`src/rtl/indirect_walker.sv`:
```
// indirect_walker: multi-level indirection adapter between the pipeline MEM
// stage (P_ side) and the data memory / D-cache (D_ side).
// A request dereferences up to MAX_LEVELS pointers, starting at P_mem_address.
// It then performs the final read or write at the resolved address.
//
// State table
//   state   | meaning
//   IDLE    | waiting for a request; request fields latched on acceptance
//   PTR     | fetching the next pointer from cur_addr (read, full mask)
//   FINAL   | final read/write at the resolved address
//   RESP    | one-cycle completion pulse to the pipeline
//
// Ports
//   clk, reset_n            clock, async active-low reset
//   P_mem_read/write        pipeline request strobes (held until P_mem_resp)
//   P_mem_address/wdata     initial address, final write data
//   P_mem_byte_enable       byte mask for the final access
//   P_levels                dereference count (0 = direct), clamped to MAX_LEVELS
//   P_mem_resp/rdata/busy   completion pulse, registered read data, busy flag
//   D_mem_*                 downstream memory request / response
module indirect_walker #(
  parameter int WORD_W     = 16,
  parameter int MASK_W     = 2,
  parameter int MAX_LEVELS = 2,
  parameter int ALIGN_PTR  = 1,
  localparam int LVL_W     = $clog2(MAX_LEVELS + 1)
) (
  input  logic              clk,
  input  logic              reset_n,
  input  logic              P_mem_read,
  input  logic              P_mem_write,
  input  logic [WORD_W-1:0] P_mem_address,
  input  logic [WORD_W-1:0] P_mem_wdata,
  input  logic [MASK_W-1:0] P_mem_byte_enable,
  input  logic [LVL_W-1:0]  P_levels,
  output logic              P_mem_resp,
  output logic [WORD_W-1:0] P_mem_rdata,
  output logic              P_busy,
  output logic              D_mem_read,
  output logic              D_mem_write,
  output logic [WORD_W-1:0] D_mem_address,
  output logic [WORD_W-1:0] D_mem_wdata,
  output logic [MASK_W-1:0] D_mem_byte_enable,
  input  logic              D_mem_resp,
  input  logic [WORD_W-1:0] D_mem_rdata
);

  typedef enum logic [1:0] {S_IDLE, S_PTR, S_FINAL, S_RESP} state_t;

  state_t              state_q, state_d;
  logic                op_write_q, op_write_d;
  logic [WORD_W-1:0]   cur_addr_q, cur_addr_d;
  logic [WORD_W-1:0]   wdata_q, wdata_d;
  logic [MASK_W-1:0]   be_q, be_d;
  logic [LVL_W-1:0]    lvl_q, lvl_d;
  logic [WORD_W-1:0]   rdata_q, rdata_d;

  logic [LVL_W-1:0]    lvl_req;
  logic [WORD_W-1:0]   ptr;

  always_ff @(posedge clk or negedge reset_n) begin
    if (!reset_n) begin
      state_q    <= S_IDLE;
      op_write_q <= 1'b0;
      cur_addr_q <= '0;
      wdata_q    <= '0;
      be_q       <= '0;
      lvl_q      <= '0;
      rdata_q    <= '0;
    end else begin
      state_q    <= state_d;
      op_write_q <= op_write_d;
      cur_addr_q <= cur_addr_d;
      wdata_q    <= wdata_d;
      be_q       <= be_d;
      lvl_q      <= lvl_d;
      rdata_q    <= rdata_d;
    end
  end

  always_comb begin
    state_d           = state_q;
    op_write_d        = op_write_q;
    cur_addr_d        = cur_addr_q;
    wdata_d           = wdata_q;
    be_d              = be_q;
    lvl_d             = lvl_q;
    rdata_d           = rdata_q;
    P_mem_resp        = 1'b0;
    D_mem_read        = 1'b0;
    D_mem_write       = 1'b0;
    D_mem_address     = '0;
    D_mem_wdata       = '0;
    D_mem_byte_enable = '0;

    lvl_req = (P_levels > LVL_W'(MAX_LEVELS)) ? LVL_W'(MAX_LEVELS) : P_levels;

    // Fetched pointers are used verbatim apart from optional word alignment.
    ptr = D_mem_rdata;
    if (ALIGN_PTR != 0) ptr[0] = 1'b0;

    case (state_q)
      S_IDLE: begin
        if (P_mem_read || P_mem_write) begin
          op_write_d = P_mem_write;  // write wins when both strobes are high
          cur_addr_d = P_mem_address;
          wdata_d    = P_mem_wdata;
          be_d       = P_mem_byte_enable;
          lvl_d      = lvl_req;
          state_d    = (lvl_req != '0) ? S_PTR : S_FINAL;
        end
      end
      S_PTR: begin
        D_mem_read        = 1'b1;
        D_mem_address     = cur_addr_q;
        D_mem_byte_enable = '1;
        if (D_mem_resp) begin
          cur_addr_d = ptr;
          lvl_d      = lvl_q - LVL_W'(1);
          if (lvl_q == LVL_W'(1)) state_d = S_FINAL;
        end
      end
      S_FINAL: begin
        D_mem_read        = !op_write_q;
        D_mem_write       = op_write_q;
        D_mem_address     = cur_addr_q;
        D_mem_wdata       = wdata_q;
        D_mem_byte_enable = be_q;
        if (D_mem_resp) begin
          if (!op_write_q) rdata_d = D_mem_rdata;
          state_d = S_RESP;
        end
      end
      S_RESP: begin
        P_mem_resp = 1'b1;
        state_d    = S_IDLE;
      end
      default: state_d = S_IDLE;
    endcase
  end

  assign P_busy      = (state_q != S_IDLE);
  assign P_mem_rdata = rdata_q;

endmodule

```
`config.mk`:
```
export PLATFORM = ihp-sg13g2
export DESIGN_NAME = indirect_walker
export DESIGN_NICKNAME = d
export VERILOG_FILES = /design/src/rtl/indirect_walker.sv
export SDC_FILE = /design/constraint.sdc
export NUM_CORES = 1
export LEC_CHECK = 0
export BUFFER_PORTS_ARGS = -buffer_cell sg13g2_buf_4
export CELL_PAD_IN_SITES_DETAIL_PLACEMENT = 0
export CELL_PAD_IN_SITES_GLOBAL_PLACEMENT = 1
export CORE_ASPECT_RATIO = 1.25
export CORE_MARGIN = 24
export CORE_UTILIZATION = 30
export CTS_CLUSTER_SIZE = 7
export DETAILED_ROUTE_END_ITERATION = 12
export GPL_TIMING_DRIVEN = 0
export PLACE_DENSITY_LB_ADDON = 0.25
export SLEW_MARGIN = 0
export SYNTH_ARGS = -nofsm -noshare
export SYNTH_HDL_FRONTEND = slang
export SYNTH_SLANG_ARGS = --single-unit
```
`constraint.sdc`:
```
create_clock -name clk -period 2.8 [get_ports clk]
set_input_delay 0.56 -clock clk [delete_from_list [all_inputs] [get_ports clk]]
set_output_delay 0.56 -clock clk [all_outputs]
set_load 0.1 [all_outputs]
```
==> impl_metrics.py, run 1 <==
metrics = {
    "clocking": {
        "cts_setup_buffers": 0,
        "cts_max_path_buffers": 2,
        "clock_sinks": 55,
        "ctsResizeCount": 0,
        "cts_buffers": 9,
        "h-tree-depth": 3,
        "cts_tree": "built",
        "clk_latency_ns": 0.24,
        "ctsHoldBuffers": 0,
        "cts-root-buf": "buf_4",
        "clkTransAtPathRegs_ns": 0.05,
    },
    "critical_path": {
        "crit_path_start_kind": "flop",
        "critical_path_class": "flop to output port",
        "rrSetupSlack_ns": 1.06,
        "crit_chain": "buf_8 -> buf_1 -> nor2b_2 -> buf_2 -> buf_1 -> buf_1 -> buf_1 -> and2_1 -> buf_4",
        "r2r-end": "cur_addr_q[9]$_DFFE_PN0P_",
        "arrival_ns": 1.74,
        "end_kind": "output port",
        "cpLargestDelayFamily": "buffers and inverters",
        "cp_max_fo": 8,
        "max_stage_delay_ns": 0.20,
        "cp_num_buf_inv": 7,
        "r2r_start": "state_q[0]$_DFFE_PN0P_",
        "reg2reg_depth": 9,
        "slowest_stage": "dfrbpq_1",
        "cpMostUsedCell": "buf_1",
        "critPathRequiredTime_ns": 2.24,
    },
    "global_route": {
        "grt_overflow_total": 0,
        "grt_max_degree": 9,
        "grt_antenna_before_repair": 0,
        "grt_pass1_vias": 2285,
        "grt_pass1_wl_mm": 18.2,
        "grtUsageTotal": 0.0562,
    },
    "synthesis": {
        "ys_warn_count": 1,
        "synthDistinctLibCells": 20,
        "ys_seq_area_frac": 0.561,
        "syn_area_per_cell_um2": 22.7,
        "synth_comb_area_leader": "multiplexers",
        "syn_nets": 269,
        "synthCells": 212,
        "synthXorXnorAreaFrac": 0,
        "netlist_area_um2": 4810,
        "synthSimpleGateAreaFrac": 0.111,
        "synth_compound_area_frac": 0.0328,
        "ys_ff_latch": 55,
        "muxShareOfSynthArea": 0.242,
    },
    "layout": {
        "layout_common_cells": "buf_4 (124), mux2_1 (64), dfrbpq_1 (55), and2_1 (34), buf_1 (22)",
        "area_growth_syn_to_layout_pct": 39.2,
        "antenna_cells": 0,
        "mostFrequentLayoutCell": "buf_4",
        "fin_area_um2": 6690,
        "final_nets": 411,
        "drive_gt1_frac": 0.382,
    },
    "floorplanning": {
        "taps": 0,
        "die_area_um2": 30600,
        "initial_utilization": 0.313,
        "io_pins": 111,
        "rows": 36,
        "fp.dieH_um": 190,
        "coreArea_um2": 15300,
        "dieWidth_um": 161,
    },
    "sta": {
        "drv_fanout": 0,
        "fin_crit_ns": 2.30,
        "final_max_slew_viol_count": 0,
        "clock_skew_ns": 0.0106,
        "hold_viol": 0,
        "timing.fmax_ghz": 0.435,
        "fin_setup_tns_ns": 0,
        "finalSetupViolCount": 0,
        "rsz0062_at_grt": "no",
        "min_period_over_period": 0.822,
        "worst_pin_slew_ns": 0.267,
        "relSlewSlack": 0.894,
    },
    "route": {
        "top_layer_used": "Metal4",
        "vias_per_cell": 5.44,
        "wl_per_cell_um": 34.6,
        "wirelength_mm": 12.2,
        "ant_nets": 0,
        "drt_first_iter_violations": 100,
        "first_pass_iters": 4,
        "drt-metal2-wl_mm": 6.12,
        "wl_metal4_um": 3,
        "dr_wl_metal3_mm": 6.10,
        "drc_errors": 0,
        "vias": 1921,
    },
    "hold_path": {
        "worstHoldStart": "cur_addr_q[0]$_DFFE_PN0P_",
        "holdPathStages": 2,
        "holdPathEnd": "cur_addr_q[0]$_DFFE_PN0P_",
        "worstHoldPathType": "flop to flop",
    },
    "place": {
        "gp_congestion": 0.564,
        "hpwl_mm": 10.0,
        "numPortBuffers": 110,
        "postPlaceCellArea_um2": 6560,
    },
    "flow_run": {
        "drv_cap": 0,
    },
    "power": {
        "peakVddDrop_mv": 4.65,
        "total_power_mw": 4.55,
        "powerDensity_nw_per_um2": 680,
        "p_leak_nw": 593,
    },
    "run_status": {
        "status": "completed",
    },
}
[logic make-up (layout without fill, tap and decap cells)]
kind of cell           after synthesis  count (layout)
flip-flops                          55              55
multiplexers                        64              64
buffers and inverters               18             159
AND/OR/NAND/NOR                     59              59
AO/OA/AOI/OAI                       16              16
[registers in the layout, indices dropped and copies added (netlist names)]
signal / count
P_mem_rdata: 16
cur_addr_q: 16
state_q: 2
lvl_q: 2
be_q: 2
op_write_q: 1
wdata_q: 16
[per-stage QoR]
stage | std cells | hold WS [ns] | worst slack, ns | utilization
after floorplan | 212 | 0.279 | 1.11 | -
after global placement | 322 | 0.292 | 1.14 | 0.417
after detailed placement | 343 | 0.298 | 0.721 | 0.427
after CTS | 353 | 0.313 | 0.434 | 0.436
after global routing | 353 | 0.332 | 0.269 | 0.436
final | 353 | 0.308 | 0.499 | 0.436
[cell type report]
type,count,area (um^2)
Clock inverter,1,5.44
Timing Repair Buffer,131,1750
Sequential cell,55,2690
Clock buffer,9,131
Multi-Input combinational cell,139,1850
Buffer,14,240
Inverter,4,21.8
Fill cell,925,8660
[synthesized netlist by cell type]
cell	instances	area [um^2]
a22oi_1	1	10.8
buf_2	2	18.1
inv_1	4	21.8
and2_1	34	308
nand2b_1	3	27.2
mux2_1	64	1160
nand3b_1	2	25.4
nand2_1	5	36.3
o21ai_1	8	72.6
dfrbpq_1	55	2690
a21oi_1	4	36.3
nor3_1	4	36.3
nor2_1	5	36.3
buf_8	6	142
buf_1	1	7.26
buf_4	5	72.6
a21o_1	3	38.1
nor2b_1	3	27.2
nor2_2	2	21.8
nor2b_2	1	12.7
[report_power, final]
| group | switching (mW) | total [mW] | internal (mW) |
|---|---|---|---|
| sequential | 0.122 | 1.72 | 1.60 |
| combinational | 1.60 | 2.53 | 0.927 |
| clock | 0.174 | 0.294 | 0.120 |
| total | 1.90 | 4.55 | 2.65 |
[worst max path at each step]
stage	startpoint	endpoint	slack, ns	depth (start not counted)
detailed placement	state_q[1]$_DFFE_PN0P_	D_mem_wdata[5]	0.72	9
global route	state_q[1]$_DFFE_PN0P_	D_mem_wdata[12]	0.27	9
global placement	state_q[1]$_DFFE_PN0P_	D_mem_address[8]	1.14	7
floorplan	state_q[1]$_DFFE_PN0P_	D_mem_address[0]	1.11	5
CTS	state_q[1]$_DFFE_PN0P_	D_mem_wdata[5]	0.43	9
finish	state_q[1]$_DFFE_PN0P_	D_mem_wdata[5]	0.50	9
[layer usage]
metal   track usage  vias up
Metal1            -     1050
Metal2        0.129      869
Metal3       0.0989        2
Metal4            0        0
Metal5            0        -
[worst register-to-register path, stage delays in order (launching register included)]
cell	delay, ns
dfrbpq_1	0.20
buf_8	0.07
buf_1	0.17
nor3_1	0.09
nor3_1	0.12
buf_4	0.13
buf_1	0.24
buf_8	0.15
buf_1	0.23
mux2_1	0.22
Note: power is estimated with default switching activity, not from simulation.
==> run 2, diff against run 1 <==
==> constraint.sdc (replaced) <==
create_clock -name clk -period 2.34 [get_ports clk]
set_input_delay 0.468 -clock clk [delete_from_list [all_inputs] [get_ports clk]]
set_output_delay 0.468 -clock clk [all_outputs]
set_load 0.1 [all_outputs]
==> run 2 against run 1 <==
Against the previous run:
- clock skew about the same
- register-to-register slack lost 0.46 ns
- design area grew 0.11%
- sequential share of layout area is essentially flat
- non-clock buffer count stayed put
- final cell count did not move
- via count stayed put
- global-route usage stayed put
- largest cell class unchanged
- highest routed layer unchanged
==> impl_metrics.py, run 2 (synthesis results as in run 1) <==
metrics = {
    "run_status": {
        "status": "completed",
    },
    "layout": {
        "area_growth_syn_to_layout_pct": 39.4,
        "fin_area_um2": 6700,
        "antenna_cells": 0,
        "layout_common_cells": "buf_4 (124), mux2_1 (64), dfrbpq_1 (55), and2_1 (34), buf_1 (20)",
        "drive_gt1_frac": 0.391,
        "mostFrequentLayoutCell": "buf_4",
        "post-route-util": 0.436,
        "final_nets": 411,
    },
    "route": {
        "drc_errors": 0,
        "dr_wl_metal3_mm": 6.11,
        "vias_per_cell": 5.44,
        "top_layer_used": "Metal4",
        "first_pass_iters": 4,
        "ant_nets": 0,
        "drt_first_iter_violations": 100,
        "wl_per_cell_um": 34.6,
        "wirelength_mm": 12.2,
        "vias": 1921,
        "wl_metal4_um": 3,
        "drt-metal2-wl_mm": 6.11,
    },
    "power": {
        "p_leak_nw": 593,
        "total_power_mw": 5.45,
        "powerDensity_nw_per_um2": 813,
        "peakVddDrop_mv": 5.57,
    },
    "sta": {
        "relSlewSlack": 0.894,
        "clock_skew_ns": 0.0106,
        "hold_viol": 0,
        "rsz0062_at_grt": "no",
        "timing.fmax_ghz": 0.480,
        "worst_pin_slew_ns": 0.267,
        "fin_setup_tns_ns": 0,
        "fin_crit_ns": 2.08,
        "final_max_slew_viol_count": 0,
        "whs_ns": 0.308,
        "drv_fanout": 0,
        "finalSetupViolCount": 0,
        "min_period_over_period": 0.891,
    },
    "clocking": {
        "cts-root-buf": "buf_4",
        "cts_setup_buffers": 0,
        "h-tree-depth": 3,
        "cts_tree": "built",
        "cts_buffers": 9,
        "clkTransAtPathRegs_ns": 0.05,
        "clock_sinks": 55,
        "ctsResizeCount": 0,
        "clk_latency_ns": 0.24,
        "ctsHoldBuffers": 0,
        "cts_max_path_buffers": 2,
    },
    "floorplanning": {
        "die_area_um2": 30600,
        "io_pins": 111,
        "rows": 36,
        "coreArea_um2": 15300,
        "fp.dieH_um": 190,
        "taps": 0,
        "initial_utilization": 0.313,
        "dieWidth_um": 161,
    },
    "global_route": {
        "grt_pass1_vias": 2285,
        "grt_overflow_total": 0,
        "grt_pass1_wl_mm": 18.2,
        "grt_antenna_before_repair": 0,
        "grtUsageTotal": 0.0562,
        "grt_max_degree": 9,
    },
    "critical_path": {
        "end_kind": "output port",
        "cp_max_fo": 8,
        "slowest_stage": "dfrbpq_1",
        "critPathRequiredTime_ns": 1.87,
        "crit_path_start_kind": "flop",
        "cpMostUsedCell": "buf_2",
        "crit_chain": "buf_8 -> buf_1 -> nor2b_2 -> buf_2 -> buf_2 -> buf_1 -> buf_2 -> and2_1 -> buf_4",
        "critical_path_class": "flop to output port",
        "arrival_ns": 1.62,
        "max_stage_delay_ns": 0.20,
    },
    "place": {
        "numPortBuffers": 110,
        "hpwl_mm": 10.0,
        "postPlaceCellArea_um2": 6560,
        "gp_congestion": 0.564,
    },
    "flow_run": {
        "drv_cap": 0,
    },
    "hold_path": {
        "worstHoldPathType": "flop to flop",
    },
}
==> run 2: final timing paths <==
| kind | start | end | slack, ns | depth (start not counted) |
|---|---|---|---|---|
| setup / recovery | state_q[1]$_DFFE_PN0P_ | D_mem_wdata[5] | 0.26 | 9 |
| hold / removal | cur_addr_q[0]$_DFFE_PN0P_ | cur_addr_q[0]$_DFFE_PN0P_ | 0.31 | 2 |
| setup reg to reg | state_q[0]$_DFFE_PN0P_ | cur_addr_q[9]$_DFFE_PN0P_ | 0.60 | 9 |
| hold reg to reg | cur_addr_q[0]$_DFFE_PN0P_ | cur_addr_q[0]$_DFFE_PN0P_ | 0.31 | 2 |
| max in group asynchronous | reset_n | cur_addr_q[5]$_DFFE_PN0P_ | 1.04 | 5 |
| min in group asynchronous | reset_n | wdata_q[1]$_DFFE_PN0P_ | 0.75 | 3 |
==> run 2: report_power, final <==
group          total, mW  switching [mW]  internal [mW]
clock              0.352           0.208          0.144
sequential          2.06           0.147           1.92
combinational       3.03            1.92           1.11
total               5.45            2.27           3.17
==> run 2: layout make-up <==
type,count,area (um^2)
fill,925,8650
timing repair buffer,131,1750
clock buffer,9,131
inverter,4,21.8
sequential,55,2690
buffer,14,240
clock inverter,1,5.44
multi-input combinational,139,1850
==> run 2: worst max-delay path: cells and delay by family (launching register included) <==
kind | cells | cell delay, ns
flip-flops | 1 | 0.20
AND/OR/NAND/NOR | 2 | 0.28
buffers and inverters | 7 | 0.89
==> run 2: per-stage QoR <==
stage,setup slack (ns),instances
floorplan,0.741,212
global placement,0.776,322
detailed placement,0.353,343
CTS,0.0656,353
global route,0.0577,353
finish,0.255,353
==> run 2: metal layers <==
layer / vias up / GRT usage
Metal5: - / 0
Metal4: 0 / 0
Metal3: 2 / 0.0989
Metal2: 869 / 0.129
Metal1: 1050 / -
==> run 3, diff against run 2 <==
--- a/config.mk
+++ b/config.mk
@@ -10,9 +10,10 @@
 export CELL_PAD_IN_SITES_GLOBAL_PLACEMENT = 1
 export CORE_ASPECT_RATIO = 1.25
 export CORE_MARGIN = 24
-export CORE_UTILIZATION = 30
+export CORE_UTILIZATION = 40
 export CTS_CLUSTER_SIZE = 7
 export DETAILED_ROUTE_END_ITERATION = 12
+export GPL_ROUTABILITY_DRIVEN = 0
 export GPL_TIMING_DRIVEN = 0
 export PLACE_DENSITY_LB_ADDON = 0.25
 export SLEW_MARGIN = 0
==> run 3 against run 2 <==
Against the previous run:
- global-route usage rose by 0.80 points
- routed wire length decreased by 6.4%
- via count rose by 0.78%
- die area fell by 18%
- final cell count unchanged
- sequential power is essentially flat
- clock-buffer cell count unchanged
- register-to-register slack improved by 0.03 ns
- largest cell class unchanged
==> impl_metrics.py, run 3 (synthesis results as in run 1) <==
metrics = {
    "run_status": {
        "status": "completed",
    },
    "floorplanning": {
        "taps": 0,
        "fp.dieH_um": 171,
        "io_pins": 111,
        "coreArea_um2": 11500,
        "rows": 31,
        "die_area_um2": 24900,
        "dieWidth_um": 146,
        "initial_utilization": 0.419,
    },
    "clocking": {
        "clock_sinks": 55,
        "cts_buffers": 9,
        "cts_max_path_buffers": 2,
        "cts_setup_buffers": 0,
        "clkTransAtPathRegs_ns": 0.05,
        "clk_latency_ns": 0.24,
        "cts_tree": "built",
        "h-tree-depth": 3,
        "cts-root-buf": "buf_4",
        "ctsResizeCount": 0,
        "ctsHoldBuffers": 0,
    },
    "route": {
        "wl_per_cell_um": 32.4,
        "drc_errors": 0,
        "dr_wl_metal3_mm": 5.46,
        "drt-metal2-wl_mm": 5.91,
        "wirelength_mm": 11.4,
        "ant_nets": 0,
        "vias_per_cell": 5.48,
        "top_layer_used": "Metal4",
        "drt_first_iter_violations": 81,
        "wl_metal4_um": 57,
        "vias": 1936,
        "first_pass_iters": 4,
    },
    "global_route": {
        "grt_overflow_total": 0,
        "grtUsageTotal": 0.0642,
        "grt_antenna_before_repair": 0,
        "grt_max_degree": 9,
        "grt_pass1_vias": 2261,
        "grt_pass1_wl_mm": 17.0,
    },
    "sta": {
        "drv_fanout": 0,
        "whs_ns": 0.304,
        "fin_setup_tns_ns": 0,
        "worst_slack_ns": 0.171,
        "fin_crit_ns": 2.17,
        "final_max_slew_viol_count": 0,
        "relSlewSlack": 0.889,
        "hold_viol": 0,
        "min_period_over_period": 0.927,
        "clock_skew_ns": 0.00523,
        "worst_pin_slew_ns": 0.277,
        "finalSetupViolCount": 0,
        "timing.fmax_ghz": 0.461,
        "rsz0062_at_grt": "no",
    },
    "place": {
        "post-place-ws_ns": 0.428,
        "numPortBuffers": 110,
        "postPlaceCellArea_um2": 6560,
        "hpwl_mm": 9.54,
    },
    "power": {
        "total_power_mw": 5.43,
        "peakVddDrop_mv": 10.7,
        "powerDensity_nw_per_um2": 812,
        "p_leak_nw": 353,
    },
    "critical_path": {
        "crit_path_start_kind": "flop",
        "end_kind": "output port",
        "arrival_ns": 1.70,
        "critPathRequiredTime_ns": 1.87,
        "critical_path_class": "flop to output port",
        "cp_max_fo": 8,
    },
    "layout": {
        "mostFrequentLayoutCell": "buf_4",
        "fin_area_um2": 6690,
        "antenna_cells": 0,
        "drive_gt1_frac": 0.382,
        "final_nets": 411,
        "layout_common_cells": "buf_4 (124), mux2_1 (64), dfrbpq_1 (55), and2_1 (34), buf_1 (22)",
        "area_growth_syn_to_layout_pct": 39.2,
    },
    "flow_run": {
        "drv_cap": 0,
    },
    "hold_path": {
        "worstHoldPathType": "flop to flop",
    },
}
[run 3: cell count changes in the layout (fill, tap and decap cells not counted)]
cell	before	now
nand2_1	4	5
buf_1	20	22
buf_2	4	2
nand2_2	1	0
[run 3: path summary, 6_finish.rpt]
check                                     startpoint                         end  slack, ns  cells past startpoint
min in group asynchronous                    reset_n      state_q[1]$_DFFE_PN0P_       0.71                      3
setup reg to reg              state_q[0]$_DFFE_PN0P_   cur_addr_q[4]$_DFFE_PN0P_       0.63                      9
hold reg to reg            cur_addr_q[0]$_DFFE_PN0P_   cur_addr_q[0]$_DFFE_PN0P_       0.30                      2
setup / recovery              state_q[1]$_DFFE_PN0P_              D_mem_wdata[4]       0.17                      9
hold / removal             cur_addr_q[0]$_DFFE_PN0P_   cur_addr_q[0]$_DFFE_PN0P_       0.30                      2
max in group asynchronous                    reset_n  P_mem_rdata[3]$_DFFE_PN0P_       1.07                      5
[run 3: power breakdown]
group          internal (mW)  switching (mW)
Sequential              1.92           0.151
Clock                  0.143           0.198
Combinational           1.11            1.91
[run 3: cell type report]
| class | count | area [um^2] |
|---|---|---|
| multi-input cells | 139 | 1850 |
| fillers | 623 | 4780 |
| inverters | 4 | 21.8 |
| clock buffers | 9 | 131 |
| plain buffers | 14 | 240 |
| repair buffers | 131 | 1750 |
| flip-flops and latches | 55 | 2690 |
| clock inverters | 1 | 5.44 |
[run 3: worst max-delay path, cell delays in order, from the launching register on]
cell and delay (ns):
dfrbpq_1 0.20, buf_8 0.07, buf_1 0.16, nor2b_2 0.16, buf_2 0.09, buf_1 0.16, buf_1 0.14, buf_1 0.18
and2_1 0.14, buf_4 0.16
[run 3: per-layer routing]
layer,GRT usage,vias up
Metal5,0,-
Metal4,0,0
Metal3,0.106,10
Metal2,0.156,871
Metal1,-,1055
[run 3: stage by stage]
stage           util  std cells
2_1_floorplan      -        212
3_5_place_dp   0.571        343
5_1_grt        0.583        353
4_1_cts        0.583        353
6_report       0.583        353
3_3_place_gp   0.558        322
